$ cat src/rtl/xm_alu_pkg.sv
// Shared encodings for the multi-cycle XMakina ALU: block/func codes, FSM states, flag bundle.
// Latency: n/a (types and constants only).
// Backpressure: n/a.
package xm_alu_pkg;

    // Functional block selector
    localparam logic [1:0] ALU_ARITH = 2'd0;
    localparam logic [1:0] ALU_LOGIC = 2'd1;
    localparam logic [1:0] ALU_SHIFT = 2'd2;
    localparam logic [1:0] ALU_MOVE  = 2'd3;

    // Arithmetic block functions
    localparam logic [1:0] FUNC_ADD  = 2'd0;
    localparam logic [1:0] FUNC_ADDC = 2'd1;
    localparam logic [1:0] FUNC_SUB  = 2'd2;
    localparam logic [1:0] FUNC_SUBC = 2'd3;

    // Logic block functions
    localparam logic [1:0] FUNC_XOR  = 2'd0;
    localparam logic [1:0] FUNC_AND  = 2'd1;
    localparam logic [1:0] FUNC_BIC  = 2'd2;
    localparam logic [1:0] FUNC_BIS  = 2'd3;

    // Shifter block functions
    localparam logic [1:0] FUNC_SRA  = 2'd0;
    localparam logic [1:0] FUNC_RRC  = 2'd1;
    localparam logic [1:0] FUNC_SXT  = 2'd2;
    localparam logic [1:0] FUNC_MUL  = 2'd3;

    // Move block functions
    localparam logic [1:0] FUNC_MOV  = 2'd0;
    localparam logic [1:0] FUNC_MOVZ = 2'd1;
    localparam logic [1:0] FUNC_MOVS = 2'd2;
    localparam logic [1:0] FUNC_SWPB = 2'd3;

    // Control FSM states
    localparam logic [1:0] ST_IDLE   = 2'd0;
    localparam logic [1:0] ST_SHIFT  = 2'd1;
    localparam logic [1:0] ST_MUL    = 2'd2;

    typedef struct packed {
        logic carry;
        logic zero;
        logic neg;
        logic ovf;
    } flags_t;

endpackage

$ cat src/rtl/xm_alu_iter.sv
// Iterative datapath: one-bit-per-step SRA/RRC and (with XM_ALU_MUL_EN) shift-add multiply.
// Latency: one step per cycle; val/carry_out present the value the final step produces.
// Backpressure: none; the owner asserts load once, then step until last.
module xm_alu_iter
    import xm_alu_pkg::*;
#(
    parameter int DATA_W  = 16,
    parameter int BYTE_W  = 8,
    parameter int SHAMT_W = $clog2(DATA_W)
) (
    input  logic               clk,
    input  logic               rst_n,
    input  logic               load,
    input  logic               step,
    input  logic [1:0]         mode,
    input  logic               byte_op,
    input  logic [DATA_W-1:0]  opa,
    input  logic [DATA_W-1:0]  opb,
    input  logic [SHAMT_W:0]   cnt_init,
    input  logic               carry_in,
    output logic               last,
    output logic [DATA_W-1:0]  val,
    output logic               carry_out
);

    localparam logic [DATA_W-1:0] BYTE_MASK = {{(DATA_W-BYTE_W){1'b0}}, {BYTE_W{1'b1}}};

    logic [DATA_W-1:0] sreg, sreg_nxt;
    logic [SHAMT_W:0]  cnt;
    logic              cbit, cbit_nxt, msb_in;
    logic              byte_q;
    logic [1:0]        mode_q;
`ifdef XM_ALU_MUL_EN
    logic [DATA_W-1:0]   acc, acc_nxt, mcand, mcand_eff;
    logic [DATA_W:0]     sum;
    logic [2*DATA_W-1:0] prod;
    logic [2*BYTE_W-1:0] bprod;
`endif

    assign last = (cnt == (SHAMT_W+1)'(1));

    // Next value of the working registers for one step, plus the value exposed to the owner
    always_comb begin
        sreg_nxt  = sreg;
        msb_in    = (mode_q == FUNC_RRC) ? cbit : (byte_q ? sreg[BYTE_W-1] : sreg[DATA_W-1]);
        if (byte_q) begin
            sreg_nxt[BYTE_W-1:0] = {msb_in, sreg[BYTE_W-1:1]};
        end else begin
            sreg_nxt = {msb_in, sreg[DATA_W-1:1]};
        end
        cbit_nxt  = sreg[0];
        val       = sreg_nxt;
        carry_out = cbit_nxt;
`ifdef XM_ALU_MUL_EN
        // Right-shifting product register {acc, sreg}: the multiplier drains out of sreg
        // while product bits fill in from the top.
        mcand_eff = byte_q ? (mcand & BYTE_MASK) : mcand;
        acc_nxt   = acc;
        sum       = '0;
        prod      = '0;
        bprod     = '0;
        if (mode_q == FUNC_MUL) begin
            sum      = {1'b0, acc} + (sreg[0] ? {1'b0, mcand_eff} : '0);
            acc_nxt  = sum[DATA_W:1];
            sreg_nxt = {sum[0], sreg[DATA_W-1:1]};
            prod     = {acc_nxt, sreg_nxt};
            if (byte_q) begin
                // After BYTE_W steps the byte product sits DATA_W-BYTE_W bits up
                bprod     = prod[DATA_W-BYTE_W +: 2*BYTE_W];
                val       = {mcand[DATA_W-1:BYTE_W], bprod[BYTE_W-1:0]};
                carry_out = |bprod[2*BYTE_W-1:BYTE_W];
            end else begin
                val       = prod[DATA_W-1:0];
                carry_out = |prod[2*DATA_W-1:DATA_W];
            end
        end
`endif
    end

    // Load operands on accept, then advance one step per cycle
    always_ff @(posedge clk or negedge rst_n) begin
        if (!rst_n) begin
            sreg   <= '0;
            cnt    <= '0;
            cbit   <= 1'b0;
            byte_q <= 1'b0;
            mode_q <= '0;
`ifdef XM_ALU_MUL_EN
            acc    <= '0;
            mcand  <= '0;
`endif
        end else if (load) begin
            sreg   <= (mode == FUNC_MUL) ? (byte_op ? (opb & BYTE_MASK) : opb) : opa;
            cnt    <= cnt_init;
            cbit   <= carry_in;
            byte_q <= byte_op;
            mode_q <= mode;
`ifdef XM_ALU_MUL_EN
            acc    <= '0;
            mcand  <= opa;
`endif
        end else if (step) begin
            sreg   <= sreg_nxt;
            cbit   <= cbit_nxt;
            cnt    <= cnt - (SHAMT_W+1)'(1);
`ifdef XM_ALU_MUL_EN
            acc    <= acc_nxt;
`endif
        end
    end

endmodule

$ cat src/rtl/xm_alu_mc.sv
// Multi-cycle XMakina ALU (arith/logic/shift/move, byte/word) with registered result and flags; XM_ALU_MUL_EN adds shift-add multiply.
// Latency: 1 cycle for single-cycle ops, N+1 for N-bit SRA/RRC, DATA_W+1 (BYTE_W+1 byte) for multiply.
// Backpressure: ready low while iterating; start is only taken when ready=1, done pulses one cycle.
module xm_alu_mc
    import xm_alu_pkg::*;
#(
    parameter int DATA_W  = 16,
    parameter int BYTE_W  = 8,
    parameter int SHAMT_W = $clog2(DATA_W)
) (
    input  logic              clk,
    input  logic              rst_n,
    input  logic              start,
    output logic              ready,
    input  logic [1:0]        block_sel,
    input  logic [1:0]        block_func,
    input  logic              byte_op,
    input  logic              carry_in,
    input  logic [DATA_W-1:0] src_a,
    input  logic [DATA_W-1:0] src_b,
    output logic              done,
    output logic [DATA_W-1:0] result,
    output logic              carry,
    output logic              zero,
    output logic              neg,
    output logic              ovf
);

    localparam int BSH_W = $clog2(BYTE_W);

    logic [1:0]        state;
    logic              go;
    logic              op_byte_q;
    flags_t            flg_q, sc_flg, it_flg;
    logic [DATA_W-1:0] sc_val, b_eff, lg, tmp;
    logic [DATA_W:0]   sum_w;
    logic [BYTE_W:0]   sum_b;
    logic              cin_eff, sc_carry, sc_ovf, flag_byte, illegal, is_iter, is_mul;
    logic [SHAMT_W:0]  shamt, it_cnt;
    logic              it_last, it_carry;
    logic [DATA_W-1:0] it_val;

    assign ready = (state == ST_IDLE);
    assign go    = start & ready;
    assign carry = flg_q.carry;
    assign zero  = flg_q.zero;
    assign neg   = flg_q.neg;
    assign ovf   = flg_q.ovf;

    // Shift count, masked to the byte range in byte mode
    always_comb begin
        shamt = '0;
        if (byte_op) begin
            shamt[BSH_W-1:0] = src_b[BSH_W-1:0];
        end else begin
            shamt[SHAMT_W-1:0] = src_b[SHAMT_W-1:0];
        end
    end

    // Single-cycle result/flags and the decision whether the op needs the iterative datapath
    always_comb begin
        sc_val    = '0;
        sc_carry  = carry_in;
        sc_ovf    = 1'b0;
        flag_byte = byte_op;
        illegal   = 1'b0;
        is_iter   = 1'b0;
        is_mul    = 1'b0;
        b_eff     = '0;
        cin_eff   = 1'b0;
        sum_w     = '0;
        sum_b     = '0;
        lg        = '0;
        tmp       = '0;
        case (block_sel)
            ALU_ARITH: begin
                b_eff = block_func[1] ? ~src_b : src_b;
                case (block_func)
                    FUNC_ADD:  cin_eff = 1'b0;
                    FUNC_ADDC: cin_eff = carry_in;
                    FUNC_SUB:  cin_eff = 1'b1;
                    FUNC_SUBC: cin_eff = carry_in;
                endcase
                sum_w = {1'b0, src_a} + {1'b0, b_eff} + (DATA_W+1)'(cin_eff);
                sum_b = {1'b0, src_a[BYTE_W-1:0]} + {1'b0, b_eff[BYTE_W-1:0]} + (BYTE_W+1)'(cin_eff);
                if (byte_op) begin
                    sc_val   = {src_b[DATA_W-1:BYTE_W], sum_b[BYTE_W-1:0]};
                    sc_carry = sum_b[BYTE_W];
                    sc_ovf   = (src_a[BYTE_W-1] == b_eff[BYTE_W-1]) && (sum_b[BYTE_W-1] != src_a[BYTE_W-1]);
                end else begin
                    sc_val   = sum_w[DATA_W-1:0];
                    sc_carry = sum_w[DATA_W];
                    sc_ovf   = (src_a[DATA_W-1] == b_eff[DATA_W-1]) && (sum_w[DATA_W-1] != src_a[DATA_W-1]);
                end
            end
            ALU_LOGIC: begin
                case (block_func)
                    FUNC_XOR: lg = src_a ^ src_b;
                    FUNC_AND: lg = src_a & src_b;
                    FUNC_BIC: lg = src_a & ~src_b;
                    FUNC_BIS: lg = src_a | src_b;
                endcase
                sc_val = byte_op ? {src_b[DATA_W-1:BYTE_W], lg[BYTE_W-1:0]} : lg;
            end
            ALU_SHIFT: begin
                case (block_func)
                    FUNC_SRA, FUNC_RRC: begin
                        // A zero count completes immediately with the operand untouched
                        sc_val  = src_a;
                        is_iter = (shamt != '0);
                    end
                    FUNC_SXT: begin
                        tmp    = {{(DATA_W-BYTE_W){src_a[BYTE_W-1]}}, src_a[BYTE_W-1:0]};
                        sc_val = byte_op ? {src_a[DATA_W-1:BYTE_W], tmp[BYTE_W-1:0]} : tmp;
                    end
                    FUNC_MUL: begin
`ifdef XM_ALU_MUL_EN
                        is_iter = 1'b1;
                        is_mul  = 1'b1;
`else
                        sc_val  = src_b;
                        illegal = 1'b1;
`endif
                    end
                endcase
            end
            ALU_MOVE: begin
                flag_byte = 1'b0;
                case (block_func)
                    FUNC_MOV:  sc_val = src_b;
                    FUNC_MOVZ: sc_val = {{(DATA_W-BYTE_W){1'b0}}, src_b[BYTE_W-1:0]};
                    FUNC_MOVS: sc_val = {{(DATA_W-BYTE_W){src_b[BYTE_W-1]}}, src_b[BYTE_W-1:0]};
                    FUNC_SWPB: begin
                        tmp = src_b;
                        tmp[2*BYTE_W-1:0] = {src_b[BYTE_W-1:0], src_b[2*BYTE_W-1:BYTE_W]};
                        sc_val = tmp;
                    end
                endcase
            end
        endcase
        sc_flg.carry = sc_carry;
        sc_flg.ovf   = sc_ovf;
        sc_flg.neg   = flag_byte ? sc_val[BYTE_W-1] : sc_val[DATA_W-1];
        sc_flg.zero  = flag_byte ? (sc_val[BYTE_W-1:0] == '0) : (sc_val == '0);
        if (illegal) begin
            sc_flg = '0;
        end
        it_cnt = is_mul ? (byte_op ? (SHAMT_W+1)'(BYTE_W) : (SHAMT_W+1)'(DATA_W)) : shamt;
    end

    // Flags for the value the iterative datapath finishes with
    always_comb begin
        it_flg.carry = it_carry;
        it_flg.ovf   = 1'b0;
        it_flg.neg   = op_byte_q ? it_val[BYTE_W-1] : it_val[DATA_W-1];
        it_flg.zero  = op_byte_q ? (it_val[BYTE_W-1:0] == '0) : (it_val == '0);
    end

    xm_alu_iter #(
        .DATA_W  (DATA_W),
        .BYTE_W  (BYTE_W),
        .SHAMT_W (SHAMT_W)
    ) u_iter (
        .clk       (clk),
        .rst_n     (rst_n),
        .load      (go & is_iter),
        .step      (state != ST_IDLE),
        .mode      (block_func),
        .byte_op   (byte_op),
        .opa       (src_a),
        .opb       (src_b),
        .cnt_init  (it_cnt),
        .carry_in  (carry_in),
        .last      (it_last),
        .val       (it_val),
        .carry_out (it_carry)
    );

    // Control FSM and output registers; results hold until the next done
    always_ff @(posedge clk or negedge rst_n) begin
        if (!rst_n) begin
            state     <= ST_IDLE;
            done      <= 1'b0;
            result    <= '0;
            flg_q     <= '0;
            op_byte_q <= 1'b0;
        end else begin
            done <= 1'b0;
            case (state)
                ST_IDLE: begin
                    if (go) begin
                        if (is_iter) begin
                            op_byte_q <= byte_op;
                            state     <= is_mul ? ST_MUL : ST_SHIFT;
                        end else begin
                            result <= sc_val;
                            flg_q  <= sc_flg;
                            done   <= 1'b1;
                        end
                    end
                end
                ST_SHIFT, ST_MUL: begin
                    if (it_last) begin
                        result <= it_val;
                        flg_q  <= it_flg;
                        done   <= 1'b1;
                        state  <= ST_IDLE;
                    end
                end
                default: state <= ST_IDLE;
            endcase
        end
    end

endmodule

$ cat config.mk
export PLATFORM = ihp-sg13g2
export DESIGN_NAME = xm_alu_mc
export DESIGN_NICKNAME = d
export VERILOG_FILES = /design/src/rtl/xm_alu_pkg.sv /design/src/rtl/xm_alu_iter.sv /design/src/rtl/xm_alu_mc.sv
export SDC_FILE = /design/constraint.sdc
export NUM_CORES = 1
export LEC_CHECK = 0
export BUFFER_PORTS_ARGS = -buffer_cell sg13g2_buf_2
export CORE_ASPECT_RATIO = 1.4
export CORE_MARGIN = 25
export CORE_UTILIZATION = 35
export CTS_CLUSTER_DIAMETER = 150
export DETAILED_ROUTE_END_ITERATION = 10
export SYNTH_ARGS = -nofsm -noshare
export SYNTH_HDL_FRONTEND = slang
export SYNTH_SLANG_ARGS = --single-unit
$ cat constraint.sdc
create_clock -name clk -period 3.8 [get_ports clk]
set_input_delay 0.38 -clock clk [delete_from_list [all_inputs] [get_ports clk]]
set_output_delay 0.38 -clock clk [all_outputs]
set_load 0.02 [all_outputs]
# Word-level counts from Yosys, hierarchy flattened

Index checks and enable logic that the tools add are counted.

Logic and storage cells: 115
Output and inout bits: 22
Flip-flop bits (word level): 49

Bitwise logic cells: 7
Equal/unequal tests: 18
Add/subtract/negate cells: 5
Reductions and logical operators: 19
Multiplexer cells: 53

Operator list:

| kind               | number |
|---|---|
| $pmux 16 s4        | 3 |
| $mux 16            | 11 |
| $pmux 16 s3        | 1 |
| $and 16x16->16     | 2 |
| $logic_not 16->1   | 2 |
| $pmux 16 s2        | 1 |
| $mux 1             | 22 |
| $add 16x16->17     | 1 |
| $add 17x1->17      | 1 |
| $logic_not 8->1    | 2 |
| $mux 4             | 4 |
| $mux 8             | 2 |
| $not 16->16        | 1 |
| $or 16x16->16      | 1 |
| $xor 16x16->16     | 1 |
| $eq 2x2->1 const B | 5 |
| $mux 5             | 2 |
| $add 8x8->9        | 1 |
| $add 9x1->9        | 1 |
| $eq 2x1->1 const B | 4 |
| $pmux 4 s2         | 1 |
| $logic_not 2->1    | 3 |
| $mux 2             | 3 |
| $reduce_and 3->1   | 2 |
| other kinds (15)   | 25 |

# Longest topological paths before layout

Gate-level depths: netlist of the first run.

Depth in word-level cells: 13
Mapped depth: 17
Mapped depth without buffers: 12

# Modules after synthesis

Synthesis of the first run repeated with hierarchy kept, for this count alone.

Cells, all modules: 992
Area, all modules: 11607.4 sq um

Modules (own cells, without submodules):

| module      | seq. area each (sq um) | instances | cells an instance | area each (sq um) |
|---|---|---|---|---|
| xm_alu_mc   | 1126.7                 | 1         | 815               | 8744.3 |
| xm_alu_iter | 1224.7                 | 1         | 177               | 2863.1 |

# Worst setup path before layout of the first run

Ideal clock, no wire load.

Path kind: in2reg
Start point: input port carry_in
End point: register flg_q (netlist bit zero)
Data required time: 3.673 ns
Stages on the path: 14
Path buffers: 2
Data arrival time: 1.978 ns
Setup slack: 1.695 ns
Cells stage by stage: buf_8 and2_1 buf_4 nor4_1 nor4_2 a221oi_1 o21ai_1 a221oi_1 xor2_1 a221oi_1 nand4_1 nor3_2 a21oi_1 o21ai_1

Longest elaborated chain between the ends: 11
Elaborated cells on any way between the ends: 13
Classes of those cells: 2 x add/sub; 9 x mux; 2 x reduce/logical

RTL lines:

| what                                                | RTL line                         | RTL |
|---|---|---|
| start: declaration                                  | xm_alu_mc.sv:18                  | `input logic carry_in,` |
| $pmux 1 s3 (*)                                      | xm_alu_mc.sv:78                  | `case (block_func)` |
| $mux 1 (*)                                          | xm_alu_mc.sv:75                  | `case (block_sel)` |
| $add 17x1->17 or $add 9x1->9 (tied branches)        | xm_alu_mc.sv:84, xm_alu_mc.sv:85 |  |
| $mux 16 (*)                                         | xm_alu_mc.sv:86                  | `if (byte_op) begin` |
| $pmux 16 s4 (*)                                     | xm_alu_mc.sv:75                  |  |
| $logic_not 16->1 or $logic_not 8->1 (tied branches) | xm_alu_mc.sv:144                 | `sc_flg.zero = flag_byte ? (sc_val[BYTE_W-1:0] == '0) : (sc_val == '0);` |
| $mux 1 (*)                                          | xm_alu_mc.sv:144                 |  |
| $mux 4 (*)                                          | xm_alu_mc.sv:145                 | `if (illegal) begin` |
| $mux 4 (*)                                          | xm_alu_mc.sv:192                 | `if (is_iter) begin` |
| $mux 4 (*)                                          | xm_alu_mc.sv:191                 | `if (go) begin` |
| $pmux 4 s2 (*)                                      | xm_alu_mc.sv:189                 | `case (state)` |
| end signal: assignment                              | xm_alu_mc.sv:197                 | `flg_q <= sc_flg;` |
| end signal: assignment                              | xm_alu_mc.sv:205                 | `flg_q <= it_flg;` |
| end: declaration                                    | xm_alu_mc.sv:34                  | `flags_t flg_q, sc_flg, it_flg;` |

Mark *: on every way between the ends. The rest lies on a longest branch, timed or not. The select of a mux whose other input is x is not followed.
A chain may end at the register's enable or synchronous reset.

# Worst setup path after layout of the first run

Start point: input port block_func[1]
End point: register flg_q (netlist bit zero)

Longest elaborated chain between the ends: 13
Elaborated cells on any way between the ends: 32
Classes of those cells: 4 x add/sub; 4 x eq/ne; 18 x mux; 6 x reduce/logical

RTL lines:

| what                                                    | RTL line        | RTL |
|---|---|---|
| start: declaration                                      | xm_alu_mc.sv:16 | `input logic [1:0] block_func,` |
| branches (longest 13 deep; another with $add 16x16->17) | -               |  |

Parallel ways; which one is timed is not known. The select of a mux whose other input is x is not followed.

==> results.sh, run 1 <==
export IMPL_period_share_pct=74.4
export IMPL_peakVddDrop_mv=2.94
export IMPL_layout_drive_gt1_share_pct=7.22
export IMPL_antenna_found_initial=0
export IMPL_skew_ps=3.11
export IMPL_clockBufferDepth=2
export IMPL_ant_nets=0
export IMPL_cap_violations=0
export IMPL_path_common_cell="buf_1"
export IMPL_synth_area_top_cells="dfrbpq_1, o21ai_1, a21oi_1"
export IMPL_synth_ff_type="dfrbpq_1"
export IMPL_synth_top_area_cell="dfrbpq_1"
export IMPL_seq_area_um2=2300
export IMPL_portBuffers=62
export IMPL_crit_path_start_kind="input pin"
export IMPL_rows=55
export IMPL_holdWs_ps=274
export IMPL_clock_latency_ps=170
export IMPL_grt_overflow=0
export IMPL_slew_headroom_pct=83.8
export IMPL_synth_cell_area_um2=11300
export IMPL_grt_pass1_vias=6906
export IMPL_cts_htree_levels=3
export IMPL_crit_path_cell_trace="buf_2 > buf_1 > buf_1 > buf_1 > buf_1 > buf_1 > buf_1 > buf_1 > xnor2_1 > xnor2_1 > nor2_1 > mux2_1 > a21oi_1 > nand4_1 > nor3_2 > a21oi_1 > o21ai_1"
export IMPL_critPathCaptureType="register"
export IMPL_gp_congestion=0.493
export IMPL_drc=0
export IMPL_hold_viol=0
export IMPL_crit_start="block_func[1]"
export IMPL_max_freq_ghz=0.354
export IMPL_synth_top_area_share_pct=20.4
export IMPL_cts_root_buf="buf_8"
export IMPL_p_leak_nw=1250
export IMPL_cp_arrival_ps=2870
export IMPL_synth_seq_area_share_pct=20.4
export IMPL_slowest_stage="buf_1"
export IMPL_initial_core_util_pct=35.9
export IMPL_drv_fanout=0
export IMPL_drt_pass1_iterations=6
export IMPL_cts_tree="built"
export IMPL_grt_max_degree=9
export IMPL_dp_hpwl_mm=25.1
export IMPL_die_area_um2=53000
export IMPL_wirelength_mm=30.1
export IMPL_nNetsFinal=1095
export IMPL_syn_nets=1022
export IMPL_power_density_nw_per_um2=206
export IMPL_clock_sinks=47
export IMPL_cts_resized=0
export IMPL_n_fill_cell=2175
export IMPL_ctsHoldBuffers=0
export IMPL_diodes=0
export IMPL_area_growth_pct=4.26
export IMPL_cts_made_buffers=9
export IMPL_reg2reg_depth=11
export IMPL_die_h_um=263
export IMPL_setup_violations_final=0
export IMPL_routedWlPerCell_um=28.6
export IMPL_hp_class="reg -> reg"
export IMPL_final_setup_tns_ps=0
export IMPL_tap_cells=0
export IMPL_cpPeakStageDelay_ps=240
export IMPL_yosys_warnings=1
export IMPL_rsz0062_at_grt="false"
export IMPL_vias_per_cell=7.05
export IMPL_synth_area_per_cell_um2=11.5
export IMPL_r2r_start="state[0]"
export IMPL_worstMarginPinSlew_ps=407
export IMPL_critPathMaxFanout=8
export IMPL_period_needed_ps=2830
export IMPL_first_iter_violations=715
export IMPL_synth_ff_latch_count=47
export IMPL_clkTransAtPathRegs_ps=30
export IMPL_multi_input_area_um2=7680
export IMPL_gr_usage_all_layers_pct=7.40
export IMPL_grt_pass1_wl_mm=46.2
export IMPL_syn_inst=981
export IMPL_status="finished, final reports clean"
export IMPL_hp_start="u_iter.mode_q[1]"
export IMPL_required_ps=3850
export IMPL_yosysUniqueCellTypes=34
export IMPL_slew_violations=0
export IMPL_critical_path_class="in -> reg"
export IMPL_boundaryPins=63
export IMPL_die_w_um=202
export IMPL_holdPathStages=1
export IMPL_dr_total_vias=7427
export IMPL_cts_setup_buffers=0
export IMPL_core_um2=31400
power breakdown:
group          switching [W]  internal, W
combinational       0.000626     0.000409
sequential          0.000104     0.000988
clock               0.000117     0.000175
Yosys cell counts, types with 2 or more instances:
cell type	instances
xnor2_1	30
inv_1	45
nand4_1	14
nand3_1	43
or2_1	15
xor2_1	13
and3_1	5
nor2_1	96
nor4_1	14
nand2_1	94
buf_1	61
buf_2	24
mux2_1	19
dfrbpq_1	47
nor2b_1	33
and4_1	5
o21ai_1	117
nor3_1	30
nand2b_1	31
a21o_1	20
nand3b_1	5
or3_1	3
a22oi_1	34
and2_1	19
or4_1	4
buf_4	12
buf_8	8
nor3_2	2
a221oi_1	37
a21oi_1	97
cells in the final DEF (no fill, tap or decap), types with 37 or more instances in the layout:
| master | count |
|---|---|
| nor2_1 | 96 |
| a221oi_1 | 37 |
| o21ai_1 | 117 |
| buf_1 | 106 |
| dfrbpq_1 | 47 |
| a21oi_1 | 97 |
| nand3_1 | 43 |
| buf_2 | 62 |
| nand2_1 | 94 |
| inv_1 | 46 |
layer usage:
layer / up-vias / GRT usage [%] / routed length [µm]
Metal1: 3612 / - / -
Metal2: 3449 / 19.9 / 14900
Metal3: 364 / 10.4 / 12400
Metal4: 2 / 0.454 / 2800
Metal5: - / 0 / 10
area by class of cell:
type | instances | share of cell area (%)
multi-input combinational | 783 | 65.2
sequential | 47 | 19.6
timing repair buffer | 168 | 11.3
inverter | 45 | 2.08
clock buffer | 9 | 1.80
clock inverter | 1 | 0.0462
flip-flops by register name, indices dropped and copies added (netlist names):
register	flops
result	16
u_iter.sreg	16
u_iter.cnt	5
u_iter.mode_q	2
carry	1
done	1
neg	1
op_byte_q	1
ovf	1
state	1
u_iter.cbit	1
zero	1
cells by family (layout without fill, tap and decap cells):
kind of cell           after synthesis  after routing  synth area share [%]
flip-flops                          47             47                  20.4
buffers and inverters              151            223                  11.6
AO/OA/AOI/OAI                      305            305                  27.5
AND/OR/NAND/NOR                    416            416                  31.9
multiplexers                        19             19                  3.05
XOR/XNOR                            43             43                  5.53
worst max-delay path: cells and delay by family:
family                 cells  cell delay (ps)
AND/OR/NAND/NOR            3              300
XOR/XNOR                   2              310
multiplexers               1              120
buffers and inverters      8             1490
AO/OA/AOI/OAI              3              290
path summary, 6_finish.rpt:
check | to | slack (ps)
min | u_iter.mode_q[1] | 270
max in group asynchronous | result[1] | 2510
min reg2reg | u_iter.mode_q[1] | 270
max | zero | 970
max reg2reg | zero | 1910
min in group asynchronous | result[11] | 450
per-stage QoR:
step                      std cells  util [%]  setup WS (ps)  area [µm²]  power, W
after detailed placement       1043      36.8            849       11600   0.00213
after CTS                      1053      37.5           1020       11800   0.00243
final                          1053      37.5            974       11800   0.00242
after global placement         1043      36.8            936       11600   0.00212
after floorplan                 981         -           1690       11300   0.00181
after global routing           1053      37.5            719       11800   0.00258
Power figures use the tool's default switching activity.
==> run 2, diff against run 1 <==
==> constraint.sdc (replaced) <==
create_clock -name clk -period 2.75 [get_ports clk]
set_input_delay 0.275 -clock clk [delete_from_list [all_inputs] [get_ports clk]]
set_output_delay 0.275 -clock clk [all_outputs]
set_load 0.02 [all_outputs]
==> run 2 against run 1 <==
- hold slack gained 2.3 ps
- clock-buffer cell count is the same
- sequential power is 39% higher
- sequential share of layout area down 0.23 points
- largest cell class unchanged
- highest routed layer unchanged
==> results.sh, run 2 (synthesis gave the netlist of run 1 again) <==
export IMPL_diodes=0
export IMPL_path_common_cell="o21ai_1"
export IMPL_combPwrFrac_pct=43.1
export IMPL_period_needed_ps=2480
export IMPL_clock_latency_ps=170
export IMPL_clock_sinks=47
export IMPL_status="finished, final reports clean"
export IMPL_power_density_nw_per_um2=283
export IMPL_antenna_found_initial=0
export IMPL_grt_pass1_wl_mm=47.2
export IMPL_ant_nets=0
export IMPL_reg2reg_depth=11
export IMPL_drv_fanout=0
export IMPL_final_setup_tns_ps=0
export IMPL_crit_path_start_kind="input pin"
export IMPL_gr_usage_all_layers_pct=7.57
export IMPL_cts_root_buf="buf_8"
export IMPL_swShare_pct=35.2
export IMPL_die_w_um=202
export IMPL_vias_per_cell=6.97
export IMPL_area_growth_pct=5.51
export IMPL_rsz0062_at_grt="false"
export IMPL_required_ps=2800
export IMPL_critPathMaxFanout=8
export IMPL_skew_ps=2.18
export IMPL_worstMarginPinSlew_ps=357
export IMPL_drt_pass1_iterations=5
export IMPL_setup_ws_ps=271
export IMPL_peakVddDrop_mv=6.83
export IMPL_die_area_um2=53000
export IMPL_final_core_util_pct=37.9
export IMPL_cts_htree_levels=3
export IMPL_grt_max_degree=9
export IMPL_cts_setup_buffers=0
export IMPL_hold_viol=0
export IMPL_gp_congestion=0.491
export IMPL_hp_class="reg -> reg"
export IMPL_critPathCaptureType="register"
export IMPL_first_iter_violations=822
export IMPL_slew_headroom_pct=85.8
export IMPL_cell_internal_pwr_w=0.00218
export IMPL_post_place_ws_ps=133
export IMPL_cap_violations=0
export IMPL_wirelength_mm=30.5
export IMPL_core_um2=31400
export IMPL_clockBufferDepth=2
export IMPL_final_cell_mix="o21ai_1, buf_1, a21oi_1, nor2_1, nand2_1"
export IMPL_grt_overflow=0
export IMPL_routedWlPerCell_um=28.6
export IMPL_portBuffers=62
export IMPL_cp_arrival_ps=2530
export IMPL_seq_area_um2=2300
export IMPL_holdPathStages=1
export IMPL_critical_path_class="in -> reg"
export IMPL_dp_hpwl_mm=25.5
export IMPL_nNetsFinal=1109
export IMPL_grt_pass1_vias=6953
export IMPL_crit_path_cell_trace="buf_2 > inv_1 > buf_1 > o21ai_1 > o21ai_1 > nand3_1 > o21ai_1 > a221oi_1 > xor2_1 > a221oi_1 > nand4_1 > nor3_2 > a21oi_1 > o21ai_1"
export IMPL_finalInstanceArea_um2=11900
export IMPL_slowest_stage="a221oi_1"
export IMPL_dr_total_vias=7432
export IMPL_n_fill_cell=2151
export IMPL_total_power_w=0.00337
export IMPL_ctsHoldBuffers=0
export IMPL_period_share_pct=90.2
export IMPL_boundaryPins=63
export IMPL_tap_cells=0
export IMPL_pwr_share_clk_pct=12.2
export IMPL_pwr_share_seq_pct=44.7
export IMPL_multi_input_area_um2=7680
export IMPL_rows=55
export IMPL_layout_drive_gt1_share_pct=7.69
export IMPL_final_common_cell="o21ai_1"
export IMPL_clkTransAtPathRegs_ps=30
export IMPL_die_h_um=263
export IMPL_cts_resized=0
export IMPL_initial_core_util_pct=35.9
export IMPL_max_freq_ghz=0.403
export IMPL_drc=0
export IMPL_cpPeakStageDelay_ps=310
export IMPL_p_leak_nw=1250
export IMPL_setup_violations_final=0
export IMPL_cts_made_buffers=9
export IMPL_slew_violations=0
export IMPL_cts_tree="built"
export IMPL_place_area_um2=11700
export IMPL_largest_registers="result: 16 flops, u_iter.sreg: 16 flops, u_iter.cnt: 5 flops"
export IMPL_p_sw_w=0.00119
[run 2: cell types whose count changed in the layout (fill, tap and decap cells not counted)]
cell and change:
buf_2 +4, buf_8 +2, buf_1 +8
[run 2: stage by stage]
stage	hold WS, ps	instances
after floorplan	255	981
after global placement	264	1057
after detailed placement	267	1057
after CTS	276	1067
after global routing	298	1067
final	277	1067
[run 2: layout make-up]
cell class | instances | share of cell area (%)
sequential | 47 | 19.3
multi-input combinational | 783 | 64.4
clock buffer | 9 | 1.78
clock inverter | 1 | 0.0457
timing repair buffer | 182 | 12.4
inverter | 45 | 2.06
[run 2: final timing paths]
| kind | slack [ps] | from | endpoint |
|---|---|---|---|
| setup / recovery | 270 | block_func[1] | zero |
| max in group asynchronous | 1850 | rst_n | result[1] |
| min in group asynchronous | 320 | rst_n | result[11] |
| hold / removal | 280 | u_iter.mode_q[1] | u_iter.mode_q[1] |
| hold reg to reg | 280 | u_iter.mode_q[1] | u_iter.mode_q[1] |
| setup reg to reg | 950 | state[0] | zero |
[run 2: critical path, delay by kind of cell]
kind | cells | cell delay, ps
simple gates | 3 | 500
xor+xnor | 1 | 130
compound gates | 7 | 1230
buf+inv | 3 | 390
[run 2: power by group through the flow]
stage                     Sequential [W]  Combinational (W)  Clock, W
final                            0.00151            0.00145  0.000409
after global routing             0.00154            0.00162  0.000440
after CTS                        0.00151            0.00145  0.000415
after detailed placement         0.00152            0.00145         0
after global placement           0.00152            0.00143         0
after floorplan                  0.00155           0.000962         0
[run 2: per-layer routing]
layer	GRT usage [%]	up-vias	wire [µm]
Metal1	-	3644	-
Metal2	20.7	3403	15400
Metal3	10.6	381	12500
Metal4	0.206	4	2650
Metal5	0	-	11
==> run 3, diff against run 2 <==
--- a/config.mk
+++ b/config.mk
@@ -6,11 +6,14 @@
 export NUM_CORES = 1
 export LEC_CHECK = 0
 export BUFFER_PORTS_ARGS = -buffer_cell sg13g2_buf_2
+export CELL_PAD_IN_SITES_DETAIL_PLACEMENT = 0
+export CELL_PAD_IN_SITES_GLOBAL_PLACEMENT = 1
 export CORE_ASPECT_RATIO = 1.4
 export CORE_MARGIN = 25
 export CORE_UTILIZATION = 35
 export CTS_CLUSTER_DIAMETER = 150
 export DETAILED_ROUTE_END_ITERATION = 10
+export PLACE_DENSITY = 0.65
 export SYNTH_ARGS = -nofsm -noshare
 export SYNTH_HDL_FRONTEND = slang
 export SYNTH_SLANG_ARGS = --single-unit
==> run 3 against run 2 <==
- worst setup slack about the same
- register-to-register slack better by 50 ps
- final cell count grew 0.28%
- cell area barely moved
- sequential power is essentially flat
- clock power barely moved
- critical endpoint is now result[15]
==> results.sh, run 3 (synthesis gave the netlist of run 1 again) <==
export IMPL_status="finished, final reports clean"
export IMPL_reg2reg_depth=9
export IMPL_boundaryPins=63
export IMPL_hold_viol=0
export IMPL_hp_start="u_iter.mode_q[1]"
export IMPL_wl_metal3_mm=13.8
export IMPL_drt_pass1_iterations=4
export IMPL_power_density_nw_per_um2=282
export IMPL_cts_made_buffers=9
export IMPL_total_power_w=0.00336
export IMPL_area_growth_pct=5.46
export IMPL_grt_pass1_vias=7001
export IMPL_skew_ps=3.30
export IMPL_clock_latency_ps=180
export IMPL_rrSetupSlack_ps=1000
export IMPL_seq_area_um2=2300
export IMPL_required_ps=2790
export IMPL_tap_cells=0
export IMPL_slew_violations=0
export IMPL_diodes=0
export IMPL_wirelength_mm=31.8
export IMPL_layout_drive_gt1_share_pct=7.76
export IMPL_worstMarginPinSlew_ps=434
export IMPL_peakVddDrop_mv=2.99
export IMPL_cts_root_buf="buf_8"
export IMPL_final_setup_tns_ps=0
export IMPL_first_iter_violations=483
export IMPL_cts_tree="built"
export IMPL_p_leak_nw=1240
export IMPL_cp_arrival_ps=2520
export IMPL_ant_nets=0
export IMPL_largest_registers="result: 16 flops, u_iter.sreg: 16 flops, u_iter.cnt: 5 flops"
export IMPL_p_sw_w=0.00118
export IMPL_hp_class="reg -> reg"
export IMPL_setup_violations_final=0
export IMPL_max_freq_ghz=0.403
export IMPL_portBuffers=62
export IMPL_final_cell_count_no_fill=1070
export IMPL_initial_core_util_pct=35.9
export IMPL_nNetsFinal=1112
export IMPL_cap_violations=0
export IMPL_period_needed_ps=2480
export IMPL_place_inst=1059
export IMPL_critPathCaptureType="register"
export IMPL_drc=0
export IMPL_grt_overflow=0
export IMPL_holdWs_ps=272
export IMPL_clock_sinks=47
export IMPL_clockBufferDepth=2
export IMPL_ctsHoldBuffers=0
export IMPL_final_cell_mix="o21ai_1, buf_1, a21oi_1, nor2_1, nand2_1"
export IMPL_die_w_um=202
export IMPL_rsz0062_at_grt="false"
export IMPL_cts_resized=0
export IMPL_core_um2=31400
export IMPL_grt_max_degree=9
export IMPL_rows=55
export IMPL_gr_usage_all_layers_pct=7.88
export IMPL_dr_total_vias=7259
export IMPL_clkTransAtPathRegs_ps=30
export IMPL_crit_start="block_func[1]"
export IMPL_period_share_pct=90.2
export IMPL_slew_headroom_pct=82.7
export IMPL_metal2_length_mm=16.5
export IMPL_gp_congestion=0.486
export IMPL_multi_input_area_um2=7680
export IMPL_critical_path_class="in -> reg"
export IMPL_drv_fanout=0
export IMPL_holdPathStages=1
export IMPL_antenna_found_initial=0
export IMPL_vias_per_cell=6.78
export IMPL_critPathMaxFanout=8
export IMPL_final_common_cell="o21ai_1"
export IMPL_pwr_share_seq_pct=44.8
export IMPL_metal4_length_mm=1.45
export IMPL_cts_htree_levels=3
export IMPL_pwr_share_clk_pct=12.2
export IMPL_die_area_um2=53000
export IMPL_dp_hpwl_mm=26.6
export IMPL_n_fill_cell=2215
export IMPL_cell_internal_pwr_w=0.00218
export IMPL_routedWlPerCell_um=29.7
export IMPL_rr_endpoint="result[9]"
export IMPL_swShare_pct=35.1
export IMPL_grt_pass1_wl_mm=48.7
export IMPL_crit_path_start_kind="input pin"
export IMPL_r2r_start="state[0]"
export IMPL_hold_end="u_iter.mode_q[1]"
export IMPL_die_h_um=263
export IMPL_combPwrFrac_pct=43.0
## run 3: changes by cell type in the layout (fill, tap and decap cells not counted), sizes merged
cell / delta
buf: +3
## run 3: final cells by class
class | instances | area share [%]
Clock inverter | 1 | 0.0457
Inverter | 45 | 2.06
Clock buffer | 9 | 1.78
Multi-Input combinational cell | 783 | 64.5
Sequential cell | 47 | 19.3
Timing Repair Buffer | 185 | 12.3
## run 3: layer usage
metal   part of all wire, %  track usage, %  up-vias
Metal3                   43            11.9      184
Metal5                    0               0        -
Metal2                   52            20.4     3435
Metal4                  4.6           0.181        0
Metal1                    -               -     3640
## run 3: worst max-delay path by stage
| stage | cells after the start | to | slack, ps |
|---|---|---|---|
| final | 16 | result[15] | 270 |
| after global placement | 16 | result[15] | 100 |
| after global routing | 16 | result[15] | 10 |
| after floorplan | 14 | zero | 750 |
| after detailed placement | 16 | result[15] | 30 |
| after CTS | 16 | result[15] | 220 |
## run 3: through the flow
| stage | utilization [%] | worst slack (ps) | instance area (µm²) |
|---|---|---|---|
| 3_3_place_gp | 37.2 | 96.1 | 11700 |
| 6_report | 37.9 | 271 | 11900 |
| 4_1_cts | 37.9 | 218 | 11900 |
| 2_1_floorplan | - | 750 | 11300 |
| 5_1_grt | 37.9 | 12.9 | 11900 |
| 3_5_place_dp | 37.2 | 30.4 | 11700 |
## run 3: repair_timing
action,CTS,global route
endpoints found under the hold margin,0,0
setup buffers,0,1
setup endpoints to repair,0,1
## run 3: power by group through the flow
stage,registers [W],clock network [W],logic (W)
after floorplan,0.00155,0,0.000962
after global placement,0.00152,0,0.00144
after detailed placement,0.00152,0,0.00145
after CTS,0.00151,0.000418,0.00145
after global routing,0.00154,0.000446,0.00162
final,0.00151,0.000409,0.00145
## run 3: critical path, stage by stage
cell and delay [ps]:
buf_2 90, buf_2 130, buf_2 140, buf_1 160, buf_1 160, nand3_1 120, a22oi_1 150, nand3b_1 120
nand4_1 70, a22oi_1 150, o21ai_1 220, xnor2_1 190, mux2_1 200, xor2_1 80, nand2_1 100, a221oi_1 140
